**src/rtl/mem_pkg.sv**
```systemverilog
// Shared encodings for the data-memory access sequencer: request opcodes,
// sequencer states and the full-word byte-enable constant.
package mem_pkg;

    typedef enum logic [1:0] {
        OP_NONE = 2'b00,
        OP_LDR  = 2'b01,
        OP_STR  = 2'b10,
        OP_SWP  = 2'b11
    } op_e;

    typedef enum logic [1:0] {
        ST_IDLE = 2'b00,
        ST_RD   = 2'b01,
        ST_CAP  = 2'b10,
        ST_WR   = 2'b11
    } state_e;

    localparam logic [3:0] BE_WORD = 4'hF;

endpackage

```
**src/rtl/mem_lane_align.sv**
```systemverilog
// Byte-lane steering for the data RAM: byte enables, store-data replication
// and zero-extended byte extraction from read data.
module mem_lane_align
    import mem_pkg::*;
#(
    parameter int DATA_W = 32
) (
    input  logic [1:0]        lane,
    input  logic              is_byte,
    input  logic [DATA_W-1:0] wdata,
    input  logic [DATA_W-1:0] rdata,
    output logic [3:0]        be,
    output logic [DATA_W-1:0] wr_data,
    output logic [DATA_W-1:0] rd_data
);

    // NOTE: every output gets a default before the conditional so no latch is inferred.
    always_comb begin
        be      = BE_WORD;
        wr_data = wdata;
        rd_data = rdata;
        if (is_byte) begin
            be           = 4'b0001 << lane;
            wr_data      = {(DATA_W/8){wdata[7:0]}};
            rd_data      = '0;
            rd_data[7:0] = rdata[int'(lane)*8 +: 8];
        end
    end

endmodule

```
**src/rtl/mem_access_seq.sv**
```systemverilog
// Memory-stage access sequencer: runs LDR, STR and atomic SWP against a
// synchronous data RAM, stalling the pipeline while an access is in flight.
module mem_access_seq
    import mem_pkg::*;
#(
    parameter int ADDR_W = 32,
    parameter int DATA_W = 32
) (
    input  logic              clk,
    input  logic              rst_n,
    input  logic              req_valid,
    input  logic [1:0]        req_op,
    input  logic              req_byte,
    input  logic [ADDR_W-1:0] req_addr,
    input  logic [DATA_W-1:0] req_wdata,
    output logic              stall,
    output logic [ADDR_W-1:0] dm_addr,
    output logic              dm_rd,
    output logic              dm_wr,
    output logic [3:0]        dm_be,
    output logic [DATA_W-1:0] dm_wdata,
    input  logic [DATA_W-1:0] dm_rdata,
    output logic              wb_valid,
    output logic [DATA_W-1:0] wb_data
);

    state_e            state;
    op_e               op_q;
    logic              byte_q;
    logic [1:0]        lane_q;
    logic [DATA_W-1:0] old_data;

    logic              accept;
    logic [1:0]        sel_lane;
    logic              sel_byte;
    logic [3:0]        be;
    logic [DATA_W-1:0] wr_data;
    logic [DATA_W-1:0] rd_data;

    assign accept = (state == ST_IDLE) && req_valid && (req_op != OP_NONE);

    // Lane logic serves the incoming request in IDLE and the latched one afterwards.
    assign sel_lane = (state == ST_IDLE) ? req_addr[1:0] : lane_q;
    assign sel_byte = (state == ST_IDLE) ? req_byte      : byte_q;

    mem_lane_align #(.DATA_W(DATA_W)) u_lane_align (
        .lane    (sel_lane),
        .is_byte (sel_byte),
        .wdata   (req_wdata),
        .rdata   (dm_rdata),
        .be      (be),
        .wr_data (wr_data),
        .rd_data (rd_data)
    );

    // NOTE: sequential state uses non-blocking assignments so every register samples pre-edge values.
    always_ff @(posedge clk or negedge rst_n) begin
        if (!rst_n) begin
            state    <= ST_IDLE;
            op_q     <= OP_NONE;
            byte_q   <= 1'b0;
            lane_q   <= 2'b00;
            old_data <= '0;
            stall    <= 1'b0;
            dm_addr  <= '0;
            dm_rd    <= 1'b0;
            dm_wr    <= 1'b0;
            dm_be    <= '0;
            dm_wdata <= '0;
            wb_valid <= 1'b0;
            wb_data  <= '0;
        end else begin
            wb_valid <= 1'b0;
            case (state)
                ST_IDLE: begin
                    if (accept) begin
                        op_q     <= op_e'(req_op);
                        byte_q   <= req_byte;
                        lane_q   <= req_addr[1:0];
                        dm_addr  <= {req_addr[ADDR_W-1:2], 2'b00};
                        dm_be    <= be;
                        dm_wdata <= wr_data;
                        stall    <= 1'b1;
                        if (req_op == OP_STR) begin
                            state <= ST_WR;
                            dm_wr <= 1'b1;
                        end else begin
                            state <= ST_RD;
                            dm_rd <= 1'b1;
                        end
                    end
                end
                ST_RD: begin
                    dm_rd <= 1'b0;
                    state <= ST_CAP;
                end
                ST_CAP: begin
                    old_data <= rd_data;
                    if (op_q == OP_SWP) begin
                        state <= ST_WR;
                        dm_wr <= 1'b1;
                    end else begin
                        state    <= ST_IDLE;
                        stall    <= 1'b0;
                        wb_valid <= 1'b1;
                        wb_data  <= rd_data;
                    end
                end
                ST_WR: begin
                    dm_wr <= 1'b0;
                    state <= ST_IDLE;
                    stall <= 1'b0;
                    if (op_q == OP_SWP) begin
                        wb_valid <= 1'b1;
                        wb_data  <= old_data;
                    end
                end
                default: state <= ST_IDLE;
            endcase
        end
    end

endmodule
```
**config.mk**
```make
export PLATFORM = asap7
export DESIGN_NAME = mem_access_seq
export DESIGN_NICKNAME = d
export VERILOG_FILES = /design/src/rtl/mem_pkg.sv /design/src/rtl/mem_lane_align.sv /design/src/rtl/mem_access_seq.sv
export SDC_FILE = /design/constraint.sdc
export NUM_CORES = 1
export LEC_CHECK = 0
export ABC_AREA = 1
export BUFFER_PORTS_ARGS = -buffer_cell BUFx2_ASAP7_75t_R
export CAP_MARGIN = 20
export CORE_MARGIN = 1
export CORE_UTILIZATION = 60
export CORNER = BC
export DETAILED_ROUTE_END_ITERATION = 6
export PLACE_DENSITY = 0.86
export SETUP_SLACK_MARGIN = 30.0
export SLEW_MARGIN = 0
export SYNTH_ARGS = -nofsm -noshare
export SYNTH_HDL_FRONTEND = slang
export SYNTH_HIERARCHICAL = 1
export SYNTH_MINIMUM_KEEP_SIZE = 0
export SYNTH_SLANG_ARGS = --single-unit
```
**constraint.sdc**
```tcl
# times in ps, capacitances in fF
create_clock -name clk -period 650 [get_ports clk]
set_clock_uncertainty 10 [all_clocks]
set_input_delay 32.5 -clock clk [delete_from_list [all_inputs] [get_ports clk]]
set_output_delay 32.5 -clock clk [all_outputs]
set_load 2 [all_outputs]
```
**asap7_excerpts/config.mk**
```make
# From asap7/config.mk (excerpt)
# The design's config.mk overrides what is set with ?=.
export DONT_USE_CELLS          = *x1p*_ASAP7* *xp*_ASAP7*
export DONT_USE_CELLS          += SDF* ICG*
export IO_PLACER_H             ?= M4
export IO_PLACER_V             ?= M5
export PLACE_DENSITY ?= 0.60
export MIN_ROUTING_LAYER       ?= M2
export MIN_CLK_ROUTING_LAYER   ?= M4
export MAX_ROUTING_LAYER       ?= M7
```
**asap7_excerpts/tech.lef**
```lef
# From asap7/lef/asap7_tech_1x_201209.lef (excerpt)
LAYER M1
  TYPE ROUTING ;
  DIRECTION VERTICAL ;
  PITCH 0.036 ;
  WIDTH 0.018 ;
END M1
LAYER M2
  TYPE ROUTING ;
  DIRECTION HORIZONTAL ;
  WIDTH 0.018 ;
  PITCH 0.045 0.036 ;
END M2
LAYER M3
  TYPE ROUTING ;
  DIRECTION VERTICAL ;
  PITCH 0.036 ;
  WIDTH 0.018 ;
END M3
LAYER M4
  TYPE ROUTING ;
  DIRECTION HORIZONTAL ;
  PITCH 0.048 ;
  WIDTH 0.024 ;
END M4
LAYER M5
  TYPE ROUTING ;
  DIRECTION VERTICAL ;
  PITCH 0.048 ;
  WIDTH 0.024 ;
END M5
LAYER M6
  TYPE ROUTING ;
  DIRECTION HORIZONTAL ;
  PITCH 0.064 ;
  WIDTH 0.032 ;
END M6
LAYER M7
  TYPE ROUTING ;
  DIRECTION VERTICAL ;
  PITCH 0.064 ;
  WIDTH 0.032 ;
  TYPE ROUTING ;
  DIRECTION VERTICAL ;
END M7
# From asap7/lef/asap7sc7p5t_28_R_1x_220121a.lef (excerpt)
SITE asap7sc7p5t
  CLASS CORE ;
  SIZE 0.054 BY 0.270 ;
END asap7sc7p5t
```
**asap7_excerpts/setRC.tcl**
```tcl
# From asap7/setRC.tcl (excerpt)
# Resistance in kohm and capacitance in fF, per um of wire. Final timing uses extracted values instead.
set_layer_rc -layer M2 -resistance 4.62311E-02 -capacitance 1.84542E-01
set_layer_rc -layer M3 -resistance 3.63251E-02 -capacitance 1.53955E-01
set_layer_rc -layer M4 -resistance 2.03083E-02 -capacitance 1.89434E-01
set_layer_rc -layer M5 -resistance 1.93005E-02 -capacitance 1.71593E-01
set_layer_rc -layer M6 -resistance 1.18619E-02 -capacitance 1.76146E-01
set_layer_rc -layer M7 -resistance 1.25311E-02 -capacitance 1.47030E-01
set_wire_rc -signal -resistance 3.23151E-02 -capacitance 1.73323E-01
set_wire_rc -clock -resistance 5.13971E-02 -capacitance 1.44549E-01
```
**asap7_excerpts/cells.lib**
```liberty
/* Parts of the Liberty data used for synthesis and timing (excerpt, values as in the source). It
   holds, for a selection of cell families, the type with the most total area after synthesis of the
   first run. Some cells of the worst setup path after layout of the first run are included. Delay
   tables are given for some arcs of that path. Further tables are examples, with their first few
   index points only. All files have the units and conditions of the first. Other cells, attributes
   and tables are omitted. */
/* asap7/lib/NLDM/asap7sc7p5t_AO_RVT_FF_nldm_211120.lib.gz */
library (asap7sc7p5t_AO_RVT_FF_nldm_211120) {
  delay_model : table_lookup;
  capacitive_load_unit (1,ff);
  leakage_power_unit : "1pW";
  time_unit : "1ps";
  voltage_unit : "1V";
  nom_temperature : 0;
  nom_voltage : 0.77;
  operating_conditions (PVT_0P77V_0C) {
    process : 1;
    temperature : 0;
    voltage : 0.77;
  }
  cell (AO21x1_ASAP7_75t_R) {
    area : 0.08748;
    leakage_power () {
      value : 82.0151;
    }
    pin (Y) {
      direction : output;
      function : "(A1 * A2) + (B)";
      max_capacitance : 46.08;
    }
    pin (A1) {
      direction : input;
      capacitance : 0.620008;
      rise_capacitance : 0.620008;
      fall_capacitance : 0.611597;
    }
    pin (A2) {
      direction : input;
      capacitance : 0.634173;
      rise_capacitance : 0.634173;
      fall_capacitance : 0.634001;
    }
    pin (B) {
      direction : input;
      capacitance : 0.634463;
      rise_capacitance : 0.626818;
      fall_capacitance : 0.634463;
    }
  }
}
/* asap7/lib/NLDM/asap7sc7p5t_INVBUF_RVT_FF_nldm_220122.lib.gz */
library (asap7sc7p5t_INVBUF_RVT_FF_nldm_211120) {
  lu_table_template (delay_template_7x7_x1) {
    variable_1 : input_net_transition;
    variable_2 : total_output_net_capacitance;
  }
  cell (BUFx3_ASAP7_75t_R) {
    area : 0.08748;
    pin (Y) {
      direction : output;
      function : "A";
      max_capacitance : 92.16;
      timing () {
        related_pin : "A";
        timing_sense : positive_unate;
        timing_type : combinational;
        cell_fall (delay_template_7x7_x1) {
          index_1 ("5, 10, 20, 40, 80, 160, 320");
          index_2 ("1.44, 2.88, 5.76, 11.52, 23.04, 46.08, 92.16");
          values ( \
            "12.1753, 13.7857, 16.5021, 21.2998, 30.376, 48.2728, 83.9723", \
            "13.7892, 15.4008, 18.1104, 22.91, 31.9999, 49.9048, 85.5989", \
            "16.8735, 18.4813, 21.196, 26.0084, 35.091, 52.977, 88.6855", \
            "21.4569, 23.1935, 26.0286, 30.9357, 40.0614, 57.9568, 93.6266", \
            "27.9178, 29.7985, 32.795, 37.8172, 47.0131, 64.9496, 100.498", \
            "36.7644, 38.8452, 42.1467, 47.4446, 56.6964, 74.5096, 110.114", \
            "49.6091, 51.953, 55.6697, 61.3955, 71.0156, 88.8578, 124.479" \
          );
        }
      }
    }
    pin (A) {
      direction : input;
      capacitance : 0.693513;
      rise_capacitance : 0.693366;
      fall_capacitance : 0.693513;
    }
  }
}
/* asap7/lib/NLDM/asap7sc7p5t_OA_RVT_FF_nldm_211120.lib.gz */
library (asap7sc7p5t_OA_RVT_FF_nldm_211120) {
  cell (OAI21x1_ASAP7_75t_R) {
    area : 0.11664;
    leakage_power () {
      value : 91.5746;
    }
    pin (Y) {
      direction : output;
      function : "(!A1 * !A2) + (!B)";
      max_capacitance : 46.08;
    }
    pin (A1) {
      direction : input;
      capacitance : 1.23921;
      rise_capacitance : 1.23921;
      fall_capacitance : 1.22492;
    }
    pin (A2) {
      direction : input;
      capacitance : 1.07892;
      rise_capacitance : 1.07761;
      fall_capacitance : 1.07892;
    }
    pin (B) {
      direction : input;
      capacitance : 1.37889;
      rise_capacitance : 1.37827;
      fall_capacitance : 1.37889;
    }
  }
}
/* asap7/lib/NLDM/asap7sc7p5t_SIMPLE_RVT_FF_nldm_211120.lib.gz */
library (asap7sc7p5t_SIMPLE_RVT_FF_nldm_250407) {
  lu_table_template (delay_template_7x7) {
    variable_1 : input_net_transition;
    variable_2 : total_output_net_capacitance;
  }
  power_lut_template (power_template_7x7) {
    variable_1 : input_transition_time;
    variable_2 : total_output_net_capacitance;
  }
  cell (NAND2x1_ASAP7_75t_R) {
    area : 0.08748;
    cell_leakage_power : 73.0228;
    leakage_power () {
      value : 73.0228;
    }
    pin (Y) {
      direction : output;
      function : "(!A) + (!B)";
      max_capacitance : 46.08;
      timing () {
        related_pin : "B";
        timing_sense : negative_unate;
        timing_type : combinational;
        cell_rise (delay_template_7x7) {
          index_1 ("5, 10, 20, 40, 80, 160, 320");
          index_2 ("0.72, 1.44, 2.88, 5.76, 11.52, 23.04, 46.08");
          values ( \
            "6.22961, 8.31209, 12.2772, 19.9626, 35.14, 65.3641, 125.764", \
            "7.80387, 9.91639, 13.8902, 21.6295, 36.8554, 67.1283, 127.512", \
            "10.0462, 12.84, 17.2648, 25.0184, 40.2995, 70.6058, 131.058", \
            "13.3297, 16.99, 22.7989, 31.8865, 47.2529, 77.6117, 138.115", \
            "18.2496, 23.0692, 30.6842, 42.7136, 61.0688, 91.7357, 152.261", \
            "25.8527, 32.0535, 42.1948, 58.0262, 82.2779, 119.461, 180.477", \
            "38.1517, 46.3585, 59.5284, 80.5217, 112.785, 161.697, 236.168" \
          );
        }
      }
    }
    pin (A) {
      direction : input;
      capacitance : 1.07898;
      rise_capacitance : 1.07898;
      fall_capacitance : 1.04531;
    }
    pin (B) {
      direction : input;
      capacitance : 1.08055;
      rise_capacitance : 1.07894;
      fall_capacitance : 1.08055;
    }
  }
  cell (NOR2x1_ASAP7_75t_R) {
    area : 0.08748;
    cell_leakage_power : 45.8729;
    leakage_power () {
      value : 45.8729;
    }
    pin (Y) {
      direction : output;
      function : "(!A * !B)";
      max_capacitance : 46.08;
      internal_power () {
        related_pin : "B";
        rise_power (power_template_7x7) {
          index_1 ("5, 10");
          index_2 ("0.72, 1.44, 2.88");
          values ( \
            "0.582777, 0.596245, 0.607077", \
            "0.567803, 0.578972, 0.593691" \
          );
        }
      }
    }
    pin (A) {
      direction : input;
      capacitance : 1.08944;
      rise_capacitance : 1.05275;
      fall_capacitance : 1.08944;
    }
    pin (B) {
      direction : input;
      capacitance : 1.10419;
      rise_capacitance : 1.10419;
      fall_capacitance : 1.10223;
    }
  }
}
/* asap7/lib/NLDM/asap7sc7p5t_SEQ_RVT_FF_nldm_220123.lib */
library (asap7sc7p5t_SEQ_RVT_FF_nldm_220123) {
  power_lut_template (passive_power_template_7x1) {
    variable_1 : input_transition_time;
  }
  cell (DFFASRHQNx1_ASAP7_75t_R) {
    area : 0.37908;
    leakage_power () {
      value : 190.671;
    }
    pin (QN) {
      direction : output;
      function : "IQN";
      max_capacitance : 46.08;
    }
    pin (CLK) {
      direction : input;
      capacitance : 0.503152;
      rise_capacitance : 0.503152;
      fall_capacitance : 0.502958;
      internal_power () {
        when : "(!D * !RESETN * !SETN * !QN)";
        rise_power (passive_power_template_7x1) {
          index_1 ("5, 10");
          values ( \
            "0.3345, 0.32966" \
          );
        }
      }
    }
    pin (D) {
      direction : input;
      capacitance : 0.623429;
      rise_capacitance : 0.623429;
      fall_capacitance : 0.620511;
    }
    pin (RESETN) {
      direction : input;
      capacitance : 0.802909;
      rise_capacitance : 0.802909;
      fall_capacitance : 0.800303;
    }
    pin (SETN) {
      direction : input;
      capacitance : 1.16446;
      rise_capacitance : 1.16211;
      fall_capacitance : 1.16446;
    }
    ff (IQN,IQNN) {
      clear : "!SETN";
      clocked_on : "CLK";
      next_state : "!D";
      preset : "!RESETN";
    }
  }
}
```
After elaboration in Yosys (flattened, before gate mapping)
Index checks and enable logic that the tools add are counted.
{"block": "word_totals", "inputBits": 102, "register_bits": 141}
{"block": "classes", "n_shift": 2, "n_reduce_logical": 12, "n_mux": 25, "eq_ne": 11}
{"operator": "$mux W32", "count": 4}
{"operator": "$pmux W32 S2", "count": 1}
{"operator": "$shiftx A32 B6 Y8", "count": 1}
{"operator": "$mux W1", "count": 10}
{"operator": "$ne A2 B2 Y1 const B", "count": 5}
{"operator": "$reduce_and A3 Y1", "count": 3}
{"operator": "$eq A2 B2 Y1 const B", "count": 4}
{"operator": "$mux W2", "count": 4}
{"operator": "$pmux W2 S4", "count": 1}
{"operator": "$pmux W1 S3", "count": 2}
{"operator": "$reduce_bool A2 Y1", "count": 3}
{"operator": "$mux W4", "count": 1}
{"operator": "$pmux W1 S2", "count": 2}
{"operator": "$reduce_and A4 Y1", "count": 1}
{"operator": "$shl A1 B2 Y4 const A", "count": 1}
{"operator": "$reduce_bool A3 Y1", "count": 1}
{"operator": "$eq A2 B1 Y1 const B", "count": 1}
{"operator": "$logic_and A1 B1 Y1", "count": 2}
{"operator": "$logic_not A2 Y1", "count": 1}
{"operator": "$ne A2 B1 Y1 const B", "count": 1}
{"operator": "$reduce_and A2 Y1", "count": 1}

Depth between registers and ports, before layout
Gate-level depths: netlist of the first run.
{"block": "depth", "depth_word": 6, "mapped_depth": 15, "ltp_nobuf": 12}

By module
The synthesis of the first run kept the hierarchy.
{"mod": "mem_access_seq", "n_inst": 1, "area_each_um2": 97.905, "cells_per_inst": 688, "seq_area_each_um2": 53.450}
{"mod": "mem_lane_align", "n_inst": 1, "area_each_um2": 15.338, "cells_per_inst": 154, "seq_area_each_um2": 0.000}

Worst setup path after synthesis of the first run
OpenSTA, ideal clock, no wires.
{"block": "synth_path", "path_type": "reg2reg", "start": "reg state[1]", "end": "reg wb_data[0]", "path_buffers": 3, "arrival_time_ps": 214.9, "stages_incl_launch_ff": 16, "required_ps": 624.7, "setup_slack_ps": 409.8, "setup_ps": 15.3, "cell_sequence": "DFFASRHQNx1 BUFx6f NAND2x2 NAND2x1 OA21x2 BUFx12f INVx8 BUFx12f NAND2x1 AOI21x1 OAI21x1 NAND2x2 NOR2x1 NOR2x1 NAND2x1 OAI21x1"}
{"block": "synth_between", "elab_chain_cells": 6, "elab_cells_between_ends": 13, "classes_between": "eq/ne: 4; shift: 1; mux: 5; reduce/logical: 3"}
{"element": "from (decl)", "line": "mem_access_seq.sv:27", "rtl": "state_e state;"}
{"element": "from (signal assigned)", "line": "mem_access_seq.sv:59", "rtl": "state <= ST_IDLE;"}
{"element": "from (signal assigned)", "line": "mem_access_seq.sv:85", "rtl": "state <= ST_WR;"}
{"element": "from (signal assigned)", "line": "mem_access_seq.sv:88", "rtl": "state <= ST_RD;"}
{"element": "$logic_not A2 Y1", "line": "mem_access_seq.sv:43", "rtl": "assign sel_lane = (state == ST_IDLE) ? req_addr[1:0] : lane_q;"}
{"element": "$mux W2", "line": "mem_access_seq.sv:43"}
{"element": "named net sel_lane[0]", "line": "mem_access_seq.sv:34", "rtl": "logic [1:0] sel_lane;"}
{"element": "$shiftx A32 B6 Y8", "line": "mem_lane_align.sv:26", "rtl": "rd_data[7:0] = rdata[int'(lane)*8 +: 8];"}
{"element": "$mux W32", "line": "mem_lane_align.sv:22", "rtl": "if (is_byte) begin"}
{"element": "named net rd_data[0]", "line": "mem_access_seq.sv:38", "rtl": "logic [DATA_W-1:0] rd_data;"}
{"element": "$mux W32", "line": "mem_access_seq.sv:99", "rtl": "if (op_q == OP_SWP) begin"}
{"element": "$pmux W32 S2", "line": "mem_access_seq.sv:74", "rtl": "case (state)"}
{"element": "to (signal assigned)", "line": "mem_access_seq.sv:106", "rtl": "wb_data <= rd_data;"}
{"element": "to (signal assigned)", "line": "mem_access_seq.sv:115", "rtl": "wb_data <= old_data;"}
{"element": "to (decl)", "line": "mem_access_seq.sv:24", "rtl": "output logic [DATA_W-1:0] wb_data"}
The timed path passes the listed nets, and every way through them passes these cells. The select of a mux whose other input is x is not followed.
A chain may end at the register's enable or synchronous reset.

Worst setup path in the final report of the first run
{"block": "layout_path", "start": "reg state[1]", "end": "reg wb_data[1]"}
{"block": "layout_between", "elab_chain_cells": 6, "elab_cells_between_ends": 13, "classes_between": "eq/ne: 4; shift: 1; mux: 5; reduce/logical: 3"}
{"element": "$logic_not A2 Y1", "line": "mem_access_seq.sv:43, mem_access_seq.sv:44"}
{"element": "$mux W2", "line": "mem_access_seq.sv:43"}
{"element": "$shiftx A32 B6 Y8", "line": "mem_lane_align.sv:26"}
{"element": "$mux W32", "line": "mem_lane_align.sv:22"}
{"element": "$mux W32", "line": "mem_access_seq.sv:99"}
{"element": "$pmux W32 S2", "line": "mem_access_seq.sv:74"}
Several ways; a longest one is shown, not always the timed one. The select of a mux whose other input is x is not followed.

The excerpt's cells in the synthesized netlist of the first run
{"lib_cell": "DFFASRHQNx1", "count": 141, "total_area_um2": 53.450}
{"lib_cell": "NOR2x1", "count": 166, "total_area_um2": 14.522}
{"lib_cell": "AO21x1", "count": 133, "total_area_um2": 11.635}
{"lib_cell": "NAND2x1", "count": 79, "total_area_um2": 6.911}
{"lib_cell": "OAI21x1", "count": 50, "total_area_um2": 5.832}
{"lib_cell": "BUFx3", "count": 13, "total_area_um2": 1.137}
{"lib_cell": "types not in the excerpt (18)", "count": 260, "total_area_um2": 19.756}
{"lib_cell": "total", "count": 842, "total_area_um2": 113.243}

Slew, load and delay along the final worst setup path of the first run
Loads are pin plus wire capacitance. Wire resistance can move a delay away from a plain table lookup.
{"block": "layout_launch", "path_type": "reg2reg", "launch_clk_at_ps": 61.9}
{"lib_cell": "DFFASRHQNx1", "arc": "CLK -> QN", "edges": "rise -> rise", "wire_delay_in_ps": 0.0, "input_transition_ps": 13.3, "load_cap_fF": 12.76, "arc_delay_ps": 77.8, "out_arrival_ps": 139.7}
{"lib_cell": "NOR2x2", "arc": "A -> Y", "edges": "rise -> fall", "wire_delay_in_ps": 0.8, "input_transition_ps": 86.3, "load_cap_fF": 61.55, "arc_delay_ps": 95.8, "out_arrival_ps": 236.3}
{"lib_cell": "NAND2x1", "arc": "B -> Y", "edges": "fall -> rise", "wire_delay_in_ps": 4.5, "input_transition_ps": 182.8, "load_cap_fF": 2.20, "arc_delay_ps": 39.6, "out_arrival_ps": 280.4}
{"lib_cell": "NAND2x2", "arc": "A -> Y", "edges": "rise -> fall", "wire_delay_in_ps": 0.2, "input_transition_ps": 45.6, "load_cap_fF": 51.95, "arc_delay_ps": 36.2, "out_arrival_ps": 316.8}
{"lib_cell": "BUFx3", "arc": "A -> Y", "edges": "fall -> fall", "wire_delay_in_ps": 31.0, "input_transition_ps": 168.2, "load_cap_fF": 26.69, "arc_delay_ps": 59.0, "out_arrival_ps": 406.9}
{"lib_cell": "NAND2x1", "arc": "A -> Y", "edges": "fall -> rise", "wire_delay_in_ps": 3.5, "input_transition_ps": 53.3, "load_cap_fF": 1.44, "arc_delay_ps": 21.9, "out_arrival_ps": 432.3}
{"lib_cell": "OAI21x1", "arc": "B -> Y", "edges": "rise -> fall", "wire_delay_in_ps": 0.1, "input_transition_ps": 23.4, "load_cap_fF": 0.68, "arc_delay_ps": 10.0, "out_arrival_ps": 442.4}
{"block": "layout_capture", "arrival_time_ps": 442.4, "required_ps": 691.4, "setup_slack_ps": 249.0}

==> results of run 1 <==
-- layout make-up --
class	instances	area, µm²	area share (%)
multi-input cells	525	48.8	31.6
clock inverters	14	2.80	1.81
flip-flops and latches	141	53.5	34.6
clock buffers	18	3.54	2.29
well taps	100	2.92	1.89
inverters	114	5.18	3.35
tie cells	143	6.25	4.05
repair buffers	428	31.6	20.4
-- metrics by stage --
step | instance area [µm²] | hold WS (ps) | total power [mW]
2_1_floorplan | 119 | 5.60 | 1.53
3_3_place_gp | 132 | 27.8 | 1.67
3_5_place_dp | 132 | 28.0 | 1.68
4_1_cts | 154 | 0.0482 | 2.09
5_1_grt | 154 | 0.134 | 2.18
6_report | 154 | 2.30 | 2.12
-- Yosys cell counts, types with 3 or more instances --
cell type	count
NOR2x1	166
DFFASRHQNx1	141
AO21x1	133
INVx1	110
NAND2x1	79
AND2x2	62
OAI21x1	50
BUFx2	34
AOI21x1	17
BUFx3	13
NAND2x2	10
BUFx6f	6
OA21x2	4
BUFx12f	3
BUFx4f	3
NOR2x2	3
-- power by group --
| group | total (mW) | internal, mW | switching, mW |
|---|---|---|---|
| Sequential | 0.637 | 0.514 | 0.123 |
| Combinational | 1.15 | 0.520 | 0.631 |
| Clock | 0.331 | 0.170 | 0.160 |
-- worst max-delay path: cells and delay by family, from the launching register on --
kind	cells	cell delay, ps
and+or+nand+nor	4	194
buffers and inverters	1	59
AOI/OAI and AO/OA	1	10
DFF	1	78
-- logic make-up (layout without fill, tap and decap cells) --
group | count (synthesis) | count (layout) | share of synthesized area [%]
buf+inv | 174 | 574 | 9.72
other cells | 2 | 143 | 0.0772
flops | 141 | 141 | 47.2
simple gates | 321 | 321 | 25.5
compound gates | 204 | 204 | 17.5
-- registers in the layout, indices dropped and copies added, names as in the netlist, 2 cells and up --
register / cells
dm_addr: 30
dm_be: 4
dm_wdata: 32
lane_q: 2
old_data: 32
op_q: 2
state: 2
wb_data: 32
-- how the worst min path moves through the flow --
stage,from,to,cells past startpoint
after detailed placement,wb_data[28],wb_data[28],1
after global routing,dm_rdata[22],old_data[22],4
final,dm_rdata[11],old_data[11],4
after CTS,req_op[1],op_q[1],4
after floorplan,rst_n,byte_q,0
after global placement,wb_data[28],wb_data[28],1
-- metal layers --
metal	track usage, %	up-vias
M1	-	3479
M2	28.2	4922
M3	31.7	745
M4	3.32	180
M5	4.65	0
M6	0	0
M7	0	-
==> results.sh, run 1 <==
export IMPL_status="complete, no violations"
export IMPL_cts_sinks=141
export IMPL_cts_root_buf="BUFx4"
export IMPL_grt_usage_pct=14.0
export IMPL_peakVddDrop_v=0.00509
export IMPL_r2r_end="wb_data[1]"
export IMPL_leakage_nw=74.2
export IMPL_cts_tree="done"
export IMPL_synthFlopType="DFFASRHQNx1"
export IMPL_routed_top_layer="M5"
export IMPL_preCtsSetupSlack_ps=260
export IMPL_portBuffers=203
export IMPL_ys_ff_latch=141
export IMPL_rows=50
export IMPL_firstDrtPassIters=4
export IMPL_start_kind="register"
export IMPL_synth_area_um2=113
export IMPL_synthArstFlopShare_pct=100
export IMPL_rr_startpoint="state[1]"
export IMPL_grt_pass1_wl_um=4440
export IMPL_rsz0062_at_grt="no"
export IMPL_crit_chain="NOR2x2 -> NAND2x1 -> NAND2x2 -> BUFx3 -> NAND2x1 -> OAI21x1"
export IMPL_m3_wirelength_um=1520
export IMPL_crit_path_frequent_cell="NAND2x1"
export IMPL_diodes=0
export IMPL_core_region_area_um2=184
export IMPL_nFillCells=753
export IMPL_post_cts_repair_setup_buffers=0
export IMPL_critPathArrivalTime_ps=442
export IMPL_hold_path_class="input port to register"
export IMPL_slew_headroom_pct=23.8
export IMPL_max_stage_delay_ps=96
export IMPL_die_h_um=15.7
export IMPL_cts_max_path_buffers=2
export IMPL_syn_avg_cell_area_um2=0.134
export IMPL_drtIter0Drc=250
export IMPL_numCtsBuffers=17
export IMPL_wl_m2_um=839
export IMPL_maxCapViolCount=0
export IMPL_synth_top_cell_area_share_pct=47.2
export IMPL_fmax_mhz=2490
export IMPL_critPathKind="register to register"
export IMPL_setup_slack_ps=249
export IMPL_setup_viol=0
export IMPL_grt_max_degree=83
export IMPL_initial_core_util_pct=61.4
export IMPL_rr_worst_depth=6
export IMPL_drtAntennaViolNets=0
export IMPL_synth_area_leaders="DFFASRHQNx1, NOR2x1, AO21x1"
export IMPL_finalHoldViolCount=0
export IMPL_startpoint="state[1]"
export IMPL_cp_endpoint="wb_data[1]"
export IMPL_netlist_instances=842
export IMPL_cp_max_fo=63
export IMPL_powerDensity_nw_per_um2=13700
export IMPL_cp_required_ps=691
export IMPL_finalMaxSlewViolations=0
export IMPL_final_core_util_pct=83.8
export IMPL_wire_per_inst_um=1.89
export IMPL_layout_cells_non_filler=1483
export IMPL_seq_area_frac_synth_pct=47.2
export IMPL_via_per_inst=6.29
export IMPL_vias=9326
export IMPL_overflow=0
export IMPL_cts_resized=0
export IMPL_placed_cells=1231
export IMPL_min_period_over_period_pct=61.7
export IMPL_drive_above_1_share_pct=39.3
export IMPL_io_pins=206
export IMPL_final_common_cell="BUFx2"
export IMPL_crit_slowest_cell="NOR2x2"
export IMPL_design_final_nets=1472
export IMPL_hpwl_um=1640
export IMPL_worst_pin_slew_ps=244
export IMPL_ys_types=24
export IMPL_area_growth_pct=36.4
export IMPL_clkTransAtPathRegs_ps=13
export IMPL_die_w_um=15.7
export IMPL_yosys_area_top_type="DFFASRHQNx1"
export IMPL_drc=0
export IMPL_grt_pass1_vias=9018
export IMPL_fin_setup_tns_ps=0
export IMPL_cp_end_kind="register"
export IMPL_reg2reg_setup_slack_ps=249
export IMPL_clock_latency_ps=63
export IMPL_die_area_um2=248
export IMPL_routed_wl_um=2800
export IMPL_hold_buffers=218
export IMPL_ctsHtreeMaxLevel=4
export IMPL_final_cell_mix="BUFx2, NOR2x1, DFFASRHQNx1, TIEHIx1, AO21x1"
export IMPL_m4WireLength_um=279
export IMPL_gp_congestion=0.560
export IMPL_fin_crit_ps=401
export IMPL_yosysWarnings=33
No activity file was read; power rests on OpenSTA's default activity.
==> run 2: changes to the inputs <==
--- a/config.mk
+++ b/config.mk
@@ -9,10 +9,10 @@
 export BUFFER_PORTS_ARGS = -buffer_cell BUFx2_ASAP7_75t_R
 export CAP_MARGIN = 20
 export CORE_MARGIN = 1
-export CORE_UTILIZATION = 60
+export CORE_UTILIZATION = 55
 export CORNER = BC
 export DETAILED_ROUTE_END_ITERATION = 6
-export PLACE_DENSITY = 0.86
+export PLACE_DENSITY = 0.8
 export SETUP_SLACK_MARGIN = 30.0
 export SLEW_MARGIN = 0
 export SYNTH_ARGS = -nofsm -noshare
==> constraint.sdc (replaced) <==
# times in ps, capacitances in fF
create_clock -name clk -period 370 [get_ports clk]
set_clock_uncertainty 10 [all_clocks]
set_input_delay 18.5 -clock clk [delete_from_list [all_inputs] [get_ports clk]]
set_output_delay 18.5 -clock clk [all_outputs]
set_load 2 [all_outputs]
==> results.sh, run 2 (synthesis results as in run 1) <==
export IMPL_status="complete, no violations"
export IMPL_nFillCells=876
export IMPL_grt_pass1_wl_um=4390
export IMPL_initial_core_util_pct=56.4
export IMPL_rr_worst_depth=11
export IMPL_die_w_um=16.3
export IMPL_multi_input_area_um2=48.8
export IMPL_reg2reg_setup_slack_ps=60
export IMPL_via_per_inst=6.08
export IMPL_cts_root_buf="BUFx4"
export IMPL_min_period_over_period_pct=83.8
export IMPL_diodes=0
export IMPL_peakVddDrop_v=0.00788
export IMPL_cp_required_ps=413
export IMPL_die_area_um2=267
export IMPL_cts_max_path_buffers=2
export IMPL_layout_cells_non_filler=1609
export IMPL_final_common_cell="BUFx2"
export IMPL_rows=52
export IMPL_powerDensity_nw_per_um2=23500
export IMPL_worst_pin_slew_ps=208
export IMPL_grt_pass1_vias=9031
export IMPL_cp_end_kind="register"
export IMPL_cp_max_fo=59
export IMPL_gp_congestion=0.556
export IMPL_grt_max_degree=67
export IMPL_vias=9788
export IMPL_maxCapViolCount=0
export IMPL_fmax_mhz=3230
export IMPL_power_switching_mw=1.60
export IMPL_grt_usage_pct=12.8
export IMPL_final_cell_mix="BUFx2, NOR2x1, DFFASRHQNx1, TIEHIx1, AO21x1"
export IMPL_clkTransAtPathRegs_ps=12
export IMPL_portBuffers=203
export IMPL_setup_viol=0
export IMPL_routed_wl_um=2970
export IMPL_finalHoldViolCount=0
export IMPL_seq_power_share_pct=29.0
export IMPL_overflow=0
export IMPL_design_final_nets=1595
export IMPL_p_int_mw=2.22
export IMPL_firstDrtPassIters=4
export IMPL_drtAntennaViolNets=0
export IMPL_rsz0062_at_grt="no"
export IMPL_hold_path_class="input port to register"
export IMPL_ctsHtreeMaxLevel=4
export IMPL_cts_sinks=141
export IMPL_slew_headroom_pct=35.1
export IMPL_hpwl_um=1670
export IMPL_holdPathStages=5
export IMPL_fin_crit_ps=310
export IMPL_drc=0
export IMPL_register_area_um2=53.5
export IMPL_drtIter0Drc=162
export IMPL_fin_setup_tns_ps=0
export IMPL_leakage_nw=80.3
export IMPL_critPathKind="register to register"
export IMPL_finalMaxSlewViolations=0
export IMPL_pwr_share_clk_pct=15.1
export IMPL_holdWs_ps=1.91
export IMPL_start_kind="register"
export IMPL_numCtsBuffers=17
export IMPL_placed_cells=1242
export IMPL_die_h_um=16.3
export IMPL_drive_above_1_share_pct=44.3
export IMPL_largest_registers="dm_wdata: 32 flops, old_data: 32 flops, wb_data: 32 flops"
export IMPL_pwr_share_comb_pct=55.9
export IMPL_cts_tree="done"
export IMPL_io_pins=206
export IMPL_core_region_area_um2=201
export IMPL_clock_latency_ps=61
export IMPL_critPathArrivalTime_ps=353
export IMPL_sw_frac_of_total_pct=41.8
export IMPL_wire_per_inst_um=1.85
export IMPL_area_growth_pct=43.6
## run 2: power by group through the flow
stage / registers (mW) / clock network (mW) / logic, mW
CTS: 1.10 / 0.579 / 2.06
finish: 1.11 / 0.575 / 2.14
floorplan: 1.08 / 0 / 1.60
detailed placement: 1.11 / 0 / 1.84
global route: 1.12 / 0.595 / 2.23
global placement: 1.11 / 0 / 1.82
## run 2: timing repair
item,CTS,global route
cloned,0,0
setup endpoints to repair,1,1
setup buffers,0,4
hold buffers,256,76
hold endpoints to repair,257,76
resized for setup,1,1
## run 2: per-stage QoR
step	power, mW	util (%)	setup slack [ps]	area [µm²]
global placement	2.93	66.0	38.8	133
CTS	3.74	78.0	39.0	157
global route	3.94	80.9	48.2	163
finish	3.82	80.9	60.0	163
detailed placement	2.95	66.2	33.2	133
floorplan	2.68	-	130	119
## run 2: worst paths after layout
kind / from / end
min in group asynchronous: rst_n / old_data[28]
setup / recovery: state[1] / wb_data[5]
setup reg to reg: state[1] / wb_data[5]
hold / removal: dm_rdata[9] / old_data[9]
max in group asynchronous: rst_n / dm_addr[5]
hold reg to reg: wb_data[8] / wb_data[8]
## run 2: worst max-delay path: stages (launching register included)
cell and delay (ps):
DFFASRHQNx1 38, BUFx3 24, NAND2x2 27, OA21x2 51, INVx5 42, AO21x1 29, NAND2x1 13, NAND2x2 8
NOR2x1 9, NOR2x1 14, NAND2x1 11, OAI21x1 11
## run 2: area by class of cell
cell class / count / share of cell area, %
flip-flops and latches: 141 / 32.9
repair buffers: 551 / 25.1
clock buffers: 20 / 2.50
inverters: 114 / 3.20
tie cells: 143 / 3.85
clock inverters: 11 / 0.601
multi-input cells: 525 / 30.0
well taps: 104 / 1.86
## run 2: metal layers
metal  wire length, µm  track usage (%)  share of wire, %  up-vias
M1                   -                -                 -     3724
M2                 861             25.4                29     5105
M3                1580             27.3                53      755
M4                 300             3.59                10      196
M5                 226             6.36               7.6        4
M6                   1                0             0.034        4
M7                   5                0              0.17        -
==> run 3: changes to the inputs <==
--- a/config.mk
+++ b/config.mk
@@ -5,14 +5,14 @@
 export SDC_FILE = /design/constraint.sdc
 export NUM_CORES = 1
 export LEC_CHECK = 0
-export ABC_AREA = 1
+export ABC_AREA = 0
 export BUFFER_PORTS_ARGS = -buffer_cell BUFx2_ASAP7_75t_R
 export CAP_MARGIN = 20
 export CORE_MARGIN = 1
-export CORE_UTILIZATION = 55
+export CORE_UTILIZATION = 50
 export CORNER = BC
 export DETAILED_ROUTE_END_ITERATION = 6
-export PLACE_DENSITY = 0.8
+export PLACE_DENSITY = 0.77
 export SETUP_SLACK_MARGIN = 30.0
 export SLEW_MARGIN = 0
 export SYNTH_ARGS = -nofsm -noshare
==> constraint.sdc (replaced) <==
# times in ps, capacitances in fF
create_clock -name clk -period 283 [get_ports clk]
set_clock_uncertainty 10 [all_clocks]
set_input_delay 14.15 -clock clk [delete_from_list [all_inputs] [get_ports clk]]
set_output_delay 14.15 -clock clk [all_outputs]
set_load 2 [all_outputs]
==> results.sh, run 3 <==
export IMPL_status="complete, no violations"
export IMPL_routed_wl_um=2950
export IMPL_p_int_mw=3.19
export IMPL_grt_pass1_vias=8567
export IMPL_firstDrtPassIters=4
export IMPL_crit_chain="AND2x4 -> NOR2x1 -> AO21x1 -> BUFx6f -> NAND2x1 -> OA211x2 -> OAI22x1 -> BUFx2 -> AO21x1 -> BUFx2"
export IMPL_largest_registers="dm_wdata: 32 flops, old_data: 32 flops, wb_data: 32 flops"
export IMPL_drtAntennaViolNets=0
export IMPL_grt_usage_pct=11.4
export IMPL_leakage_nw=75.8
export IMPL_die_w_um=16.6
export IMPL_seq_area_frac_synth_pct=50.0
export IMPL_hpwl_um=1690
export IMPL_fin_crit_ps=246
export IMPL_wire_per_inst_um=1.86
export IMPL_sw_frac_of_total_pct=38.9
export IMPL_slew_headroom_pct=38.3
export IMPL_gp_congestion=0.542
export IMPL_design_final_nets=1571
export IMPL_overflow=0
export IMPL_min_period_over_period_pct=86.9
export IMPL_final_cell_mix="BUFx2, AO21x1, DFFASRHQNx1, TIEHIx1, NOR2x1"
export IMPL_layout_cells_non_filler=1587
export IMPL_hold_path_class="input port to register"
export IMPL_rr_worst_depth=10
export IMPL_io_pins=206
export IMPL_portBuffers=203
export IMPL_drtIter0Drc=209
export IMPL_power_switching_mw=2.03
export IMPL_p_total_mw=5.22
export IMPL_finalHoldViolCount=0
export IMPL_rows=53
export IMPL_syn_avg_cell_area_um2=0.136
export IMPL_start_kind="register"
export IMPL_placed_cells=1195
export IMPL_die_area_um2=276
export IMPL_vias=9723
export IMPL_critPathArrivalTime_ps=282
export IMPL_netlist_instances=785
export IMPL_holdPathStages=6
export IMPL_synth_area_leaders="DFFASRHQNx1, AO21x1, NOR2x1"
export IMPL_core_region_area_um2=209
export IMPL_ctsHtreeMaxLevel=4
export IMPL_grt_pass1_wl_um=4110
export IMPL_placed_cell_area_um2=127
export IMPL_yosys_area_top_type="DFFASRHQNx1"
export IMPL_final_common_cell="BUFx2"
export IMPL_design_area_um2=159
export IMPL_yosysWarnings=33
export IMPL_synth_top_cell_area_share_pct=50.0
export IMPL_synth_most_common_cell="AO21x1"
export IMPL_cp_endpoint="old_data[4]"
export IMPL_pwr_share_clk_pct=13.6
export IMPL_nFillCells=903
export IMPL_setup_viol=0
export IMPL_fin_setup_tns_ps=0
export IMPL_pwr_share_comb_pct=56.0
export IMPL_cts_max_path_buffers=2
export IMPL_powerDensity_nw_per_um2=32900
export IMPL_synthFlopType="DFFASRHQNx1"
export IMPL_drc=0
export IMPL_max_stage_delay_ps=45
export IMPL_peakVddDrop_v=0.00899
export IMPL_clock_latency_ps=62
export IMPL_via_per_inst=6.13
export IMPL_seq_power_share_pct=30.4
export IMPL_ys_ff_latch=141
export IMPL_area_growth_pct=48.3
export IMPL_cp_end_kind="register"
export IMPL_synth_commonest_cells="AO21x1, DFFASRHQNx1, NOR2x1"
export IMPL_startpoint="state[1]"
export IMPL_cp_required_ps=319
export IMPL_numCtsBuffers=17
export IMPL_synthArstFlopShare_pct=100
export IMPL_synth_area_um2=107
export IMPL_min_from="dm_rdata[21]"
export IMPL_cts_sinks=141
export IMPL_ys_types=29
export IMPL_finalMaxSlewViolations=0
export IMPL_preCtsSetupSlack_ps=33.0
export IMPL_clkTransAtPathRegs_ps=12
export IMPL_worst_pin_slew_ps=198
export IMPL_initial_core_util_pct=51.2
export IMPL_critPathKind="register to register"
export IMPL_maxCapViolCount=0
export IMPL_r2r_end="old_data[4]"
export IMPL_grt_max_degree=50
export IMPL_rsz0062_at_grt="no"
export IMPL_reg2reg_setup_slack_ps=37
export IMPL_cts_root_buf="BUFx4"
export IMPL_drive_above_1_share_pct=47.9
export IMPL_fmax_mhz=4070
export IMPL_crit_slowest_cell="DFFASRHQNx1"
export IMPL_die_h_um=16.6
export IMPL_cts_tree="done"
export IMPL_diodes=0
export IMPL_cp_max_fo=23
export IMPL_setup_slack_ps=37.2
export IMPL_rr_startpoint="state[1]"
run 3: cell types whose count changed after synthesis, moves of 13 or more:
cell,delta
OAI21x1,-48
NOR2x1,-29
AO21x1,+33
OA21x2,+31
AOI21x1,-17
AND2x2,-28
NAND2x1,-32
INVx1,+13
run 3: how the worst min path moves through the flow:
stage                       end  slack (ps)
floorplan                byte_q         -13
global placement     dm_addr[2]          19
detailed placement   dm_addr[4]          19
CTS                     op_q[0]         -41
global route        dm_addr[24]       0.004
finish              old_data[5]           1
run 3: metal layers:
| metal | track usage [%] | wire, µm | vias to the layer above |
|---|---|---|---|
| M1 | - | - | 3660 |
| M2 | 24.4 | 941 | 5050 |
| M3 | 23.8 | 1510 | 821 |
| M4 | 2.97 | 296 | 192 |
| M5 | 4.53 | 202 | 0 |
| M6 | 0 | 0 | 0 |
| M7 | 0 | 0 | - |
run 3: final cells by class:
class	instances	area, µm²	share of cell area, %
Timing Repair Buffer	585	43.6	27.5
Tie cell	143	6.25	3.95
Tap cell	106	3.09	1.95
Clock inverter	13	1.31	0.828
Multi-Input combinational cell	456	41.7	26.3
Inverter	125	5.50	3.47
Sequential cell	141	53.5	33.7
Clock buffer	18	3.60	2.27
run 3: through the flow:
step                hold slack (ps)  utilization [%]
floorplan                     -12.8                -
global placement               18.8             61.0
detailed placement             19.0             61.0
CTS                           -40.9             72.0
global route                0.00423             76.0
finish                         1.16             76.0
run 3: cells by family after synthesis:
kind of cell,count (synthesis),share of synthesized area (%)
AOI/OAI and AO/OA,231,20.5
and+or+nand+nor,225,18.5
other,2,0.0819
DFF,141,50.0
buffers and inverters,186,10.9
run 3: power groups by stage:
stage | Combinational, mW | Clock, mW | Sequential, mW
2_1_floorplan | 2.07 | 0 | 1.56
3_3_place_gp | 2.45 | 0 | 1.59
3_5_place_dp | 2.47 | 0 | 1.59
4_1_cts | 2.79 | 0.710 | 1.58
5_1_grt | 3.04 | 0.736 | 1.60
6_report | 2.93 | 0.710 | 1.59
run 3: what timing repair did:
action	in CTS	in global routing
setup buffers	1	0
endpoints found under the setup margin	8	4
hold buffers	247	113
gates resized for setup	0	3
endpoints found under the hold margin	187	87
run 3: worst max-delay path, delay by kind of cell (launching register included):
| kind | cells | cell delay, ps |
|---|---|---|
| AOI/OAI and AO/OA | 4 | 76 |
| DFF | 1 | 45 |
| and+or+nand+nor | 3 | 39 |
| buffers and inverters | 3 | 55 |
